### src/rtl/if_fetch_stage.sv
// Instruction-fetch stage: owns the PC, drives imem via req/ready, presents the fetched word
// and its PC+4 to IF/ID with a load/hold/flush control code.
module if_fetch_stage #(
  parameter logic [31:0] RESET_PC = 32'h0000_0000
) (
  input  logic        clk,
  input  logic        Reset,
  input  logic        stall,
  input  logic        redirect,
  input  logic [31:0] redirect_pc,
  output logic        imem_req,
  output logic [31:0] imem_addr,
  input  logic        imem_ready,
  input  logic [31:0] imem_rdata,
  output logic [31:0] instr_out,
  output logic [31:0] pc_plus4_out,
  output logic [1:0]  ifid_ctl
);

  localparam logic [1:0] CtlLoad  = 2'd0;
  localparam logic [1:0] CtlHold  = 2'd1;
  localparam logic [1:0] CtlFlush = 2'd2;

  typedef enum logic [1:0] {StFetch, StHold, StKill} state_e;

  state_e      state_q, state_d;
  logic [31:0] pc_q, pc_d;
  logic [31:0] kill_addr_q, kill_addr_d;
  logic [31:0] hold_instr_q, hold_instr_d;
  logic [31:0] hold_pc4_q, hold_pc4_d;

  logic [31:0] pc_inc;
  logic [31:0] target;

  assign pc_inc = pc_q + 32'd4;
  assign target = {redirect_pc[31:2], 2'b00};

  always_comb begin
    state_d      = state_q;
    pc_d         = pc_q;
    kill_addr_d  = kill_addr_q;
    hold_instr_d = hold_instr_q;
    hold_pc4_d   = hold_pc4_q;
    if (redirect) begin
      pc_d = target;
      unique case (state_q)
        StFetch: begin
          // The outstanding request must still complete; remember it so it can be drained.
          if (!imem_ready) begin
            kill_addr_d = pc_q;
            state_d     = StKill;
          end
        end
        StHold:  state_d = StFetch;
        StKill:  state_d = StKill;
        default: state_d = StFetch;
      endcase
    end else begin
      unique case (state_q)
        StFetch: begin
          if (imem_ready) begin
            pc_d = pc_inc;
            if (stall) begin
              hold_instr_d = imem_rdata;
              hold_pc4_d   = pc_inc;
              state_d      = StHold;
            end
          end
        end
        StHold:  if (!stall) state_d = StFetch;
        StKill:  if (imem_ready) state_d = StFetch;
        default: state_d = StFetch;
      endcase
    end
  end

  always_ff @(posedge clk or negedge Reset) begin
    if (!Reset) begin
      state_q      <= StFetch;
      pc_q         <= RESET_PC;
      kill_addr_q  <= 32'd0;
      hold_instr_q <= 32'd0;
      hold_pc4_q   <= 32'd0;
    end else begin
      state_q      <= state_d;
      pc_q         <= pc_d;
      kill_addr_q  <= kill_addr_d;
      hold_instr_q <= hold_instr_d;
      hold_pc4_q   <= hold_pc4_d;
    end
  end

  assign imem_req  = Reset && (state_q != StHold);
  assign imem_addr = (state_q == StKill) ? kill_addr_q : pc_q;

  always_comb begin
    instr_out    = 32'd0;
    pc_plus4_out = 32'd0;
    ifid_ctl     = CtlFlush;
    if (Reset) begin
      unique case (state_q)
        StFetch: begin
          instr_out    = imem_rdata;
          pc_plus4_out = pc_inc;
        end
        StHold: begin
          instr_out    = hold_instr_q;
          pc_plus4_out = hold_pc4_q;
        end
        default: ;
      endcase
      if (redirect) begin
        ifid_ctl = CtlFlush;
      end else if (stall) begin
        ifid_ctl = CtlHold;
      end else begin
        unique case (state_q)
          StFetch: ifid_ctl = imem_ready ? CtlLoad : CtlHold;
          StHold:  ifid_ctl = CtlLoad;
          default: ifid_ctl = CtlHold;
        endcase
      end
    end
  end

endmodule

### config.mk
export PLATFORM = asap7
export DESIGN_NAME = if_fetch_stage
export DESIGN_NICKNAME = d
export VERILOG_FILES = /design/src/rtl/if_fetch_stage.sv
export SDC_FILE = /design/constraint.sdc
export NUM_CORES = 1
export LEC_CHECK = 0
export BUFFER_PORTS_ARGS = -buffer_cell BUFx2_ASAP7_75t_R
export CAP_MARGIN = 20
export CORE_AREA = 1 1 16.8 17
export CORNER = TC
export DETAILED_ROUTE_END_ITERATION = 10
export DIE_AREA = 0 0 17.8 18
export PLACE_DENSITY = 0.68
export SLEW_MARGIN = 20
export SYNTH_ARGS = -nofsm -noshare
export SYNTH_HDL_FRONTEND = slang
export SYNTH_SLANG_ARGS = --single-unit
### constraint.sdc
# times in ps, capacitances in fF
create_clock -name clk -period 820 [get_ports clk]
set_input_delay 123 -clock clk [delete_from_list [all_inputs] [get_ports clk]]
set_output_delay 123 -clock clk [all_outputs]
set_load 0.5 [all_outputs]
==> results.yml <==
run_status:
  status: "completed"
global_routing:
  grt_pass1_wl_mm: 3.95
  overflow: 0
  grtUsagem3: 0.183
  grt_pass1_vias: 7444
  grt_use_m4: 0.0299
  busiest_layer: "M2"
  grt_use_m2: 0.237
  grt_start_max_net_pins: 86
  grt.total_usage: 0.0959
logic_synthesis:
  synth_warnings: 1
  ys_ff_latch: 124
  yosysTopAreaCell: "DFFASRHQNx1"
  synth_async_sr_flop_share: 1.00
  yosysSeqAreaShare: 0.428
  syn_avg_cell_area_um2: 0.138
  ys_types: 32
  synthCells: 796
  synth.top_cell.area_share: 0.428
  synth.cell_area_um2: 110
  synthFlopType: "DFFASRHQNx1"
  yosys-top-cells-area: "DFFASRHQNx1 43%, AO21x1 6.5%, NAND2x1 5.6%"
route:
  drt-initial-drc-count: 232
  drc: 0
  vias: 8340
  wl_per_cell_um: 2.18
  drt_pass1_iterations: 3
  drt-total-wl_mm: 2.53
  vias_per_cell: 7.20
  detail-route-antenna-nets: 0
critical_path:
  required_ps: 697
  worstPathArrival_ps: 536
  rrSetupSlack_ps: 362
  crit_type: "reg2out"
  critical_path.startpoint_type: "flop"
  cpMostUsedCell: "OR4x1"
  end_kind: "output port"
  worstPathCellList: "OR4x1, OR3x2, OR4x1, NOR2x1, XNOR2x2, AO32x1, BUFx2"
  slowest_delay_ps: 100
  critPathSlowestCell: "DFFASRHQNx1"
  crit_path_max_fanout: 15
  r2r_start: "pc_q[2]"
  cp-startpoint: "pc_q[2]"
final_layout:
  antenna_cells: 0
  fin_cells: 1159
  drive_gt1_frac: 0.341
  fin_nets: 1101
  area_growth_pct: 18.5
  post-route-util: 0.527
power_and_ir_drop:
  power_density_nw_per_um2: 4630
  p_leak_nw: 89.6
  peakVddDrop_mv: 1.52
placed_design:
  numPortBuffers: 161
  place_ws_ps: 256
  dpl.hpwl_mm: 1.78
  dpl.cell_count: 1129
  place_congestion: 0.551
floorplan:
  dieHeight_um: 18
  start_util: 0.445
  placementRows: 58
  coreArea_um2: 247
  fp.dieW_um: 17.8
  die_area_um2: 320
  io_pins: 168
sta:
  finalSetupViolCount: 0
  hold_ws_ps: 57.1
  tightest_slew_ps: 234
  fmax_mhz: 1520
  period_needed_ps: 659
  finalSetupTns_ps: 0
  rsz0062_at_grt: "no"
  hold_viol: 0
  slew_headroom: 0.268
  min_period_over_period: 0.804
  slew_viol_final: 0
  finalClockSkew_ps: 6.75
  layout_setup_ws_ps: 161
cts:
  cts_hold_buf: 0
  cts-root-buf: "BUFx4"
  post-cts-setup-buffer-count: 0
  h-tree-depth: 4
  clkSinkCount: 124
  cts_tree: "done"
  numCtsBuffers: 17
  clk_latency_ps: 85
  cts.repair.resized: 0
  clockBufferDepth: 2
  clkTransAtPathRegs_ps: 15
run:
  maxCapViolations: 0
hold_path:
  min_from: "kill_addr_q[13]"
  hold_class: "reg2reg"
[critical path: cells and delay by family, from the launching register on]
kind	cells	cell delay, ps
compound gates	1	33
simple gates	4	251
flops	1	100
xor+xnor	1	39
buf+inv	1	21
[layer usage]
metal / routed length, um / vias to the layer above
M1: - / 3059
M4: 249 / 86
M6: 0 / 0
M3: 1190 / 542
M5: 75 / 0
M2: 1020 / 4653
M7: 0 / -
[worst paths after layout]
| path | end | cells past startpoint |
|---|---|---|
| max in group asynchronous | kill_addr_q[20] | 2 |
| hold reg to reg | kill_addr_q[13] | 1 |
| setup reg to reg | pc_q[31] | 6 |
| min in group asynchronous | hold_instr_q[15] | 1 |
| setup / recovery | pc_plus4_out[31] | 7 |
| hold / removal | kill_addr_q[13] | 1 |
[cell families after synthesis]
family,Yosys count,share of synthesized area
compound gates,247,0.240
xor+xnor,25,0.0368
fa+ha+maj,1,0.00120
buf+inv,123,0.0729
flops,124,0.428
other cells,2,0.000797
simple gates,274,0.221
[cells in the mapped netlist (3+ instances only)]
cell type,instances
AOI21x1,47
XOR2x2,11
OR2x2,11
OAI21x1,17
NOR2x1,64
AO21x1,81
AO221x1,5
INVx1,43
AO32x1,17
BUFx2,74
DFFASRHQNx1,124
BUFx6f,3
OR4x1,10
OA211x2,41
NAND2x1,70
AND3x1,48
OA21x2,34
AND2x2,41
OR3x1,25
XNOR2x2,12
[cell type report]
cell class / instances / area [um2]
Fill cell: 1348 / 117
Tap cell: 116 / 3.38
Clock inverter: 5 / 0.394
Timing Repair Buffer: 171 / 12.7
Multi-Input combinational cell: 547 / 54.7
Tie cell: 128 / 5.60
Clock buffer: 25 / 4.42
Inverter: 43 / 1.90
Sequential cell: 124 / 47.0
[report_power, final]
group / switching, mW / internal, mW / leakage (nW)
Combinational: 0.0767 / 0.0900 / 60.7
Sequential: 0.0392 / 0.214 / 22.0
Clock: 0.0712 / 0.110 / 6.83
Total: 0.187 / 0.415 / 89.6
[flip-flops by register name, indices dropped and copies added (netlist names)]
| signal | count |
|---|---|
| hold_instr_q | 32 |
| hold_pc4_q | 30 |
| kill_addr_q | 30 |
| pc_q | 30 |
| state_q | 2 |
[layout by cell type, fill, tap and decap left out, drive strengths merged, types with 14 or more instances in the layout]
| cell | Yosys | final |
|---|---|---|
| AND3 | 48 | 48 |
| OAI21 | 17 | 17 |
| AO32 | 17 | 17 |
| AOI21 | 47 | 47 |
| OA211 | 41 | 41 |
| TIEHI | 1 | 124 |
| XNOR2 | 14 | 14 |
| NAND2 | 70 | 70 |
| AND2 | 41 | 41 |
| AO21 | 81 | 81 |
| OR3 | 26 | 26 |
| OA21 | 34 | 34 |
| BUF | 80 | 196 |
| NOR2 | 64 | 64 |
| DFFASRHQN | 124 | 124 |
| INV | 43 | 48 |
[stage by stage]
| stage | instance area, um2 | total power [mW] |
|---|---|---|
| final | 130 | 0.602 |
| after global routing | 130 | 0.623 |
| after CTS | 130 | 0.604 |
| after detailed placement | 125 | 0.423 |
| after global placement | 125 | 0.421 |
| after floorplan | 115 | 0.383 |
No activity file was read; power rests on OpenSTA's default activity.
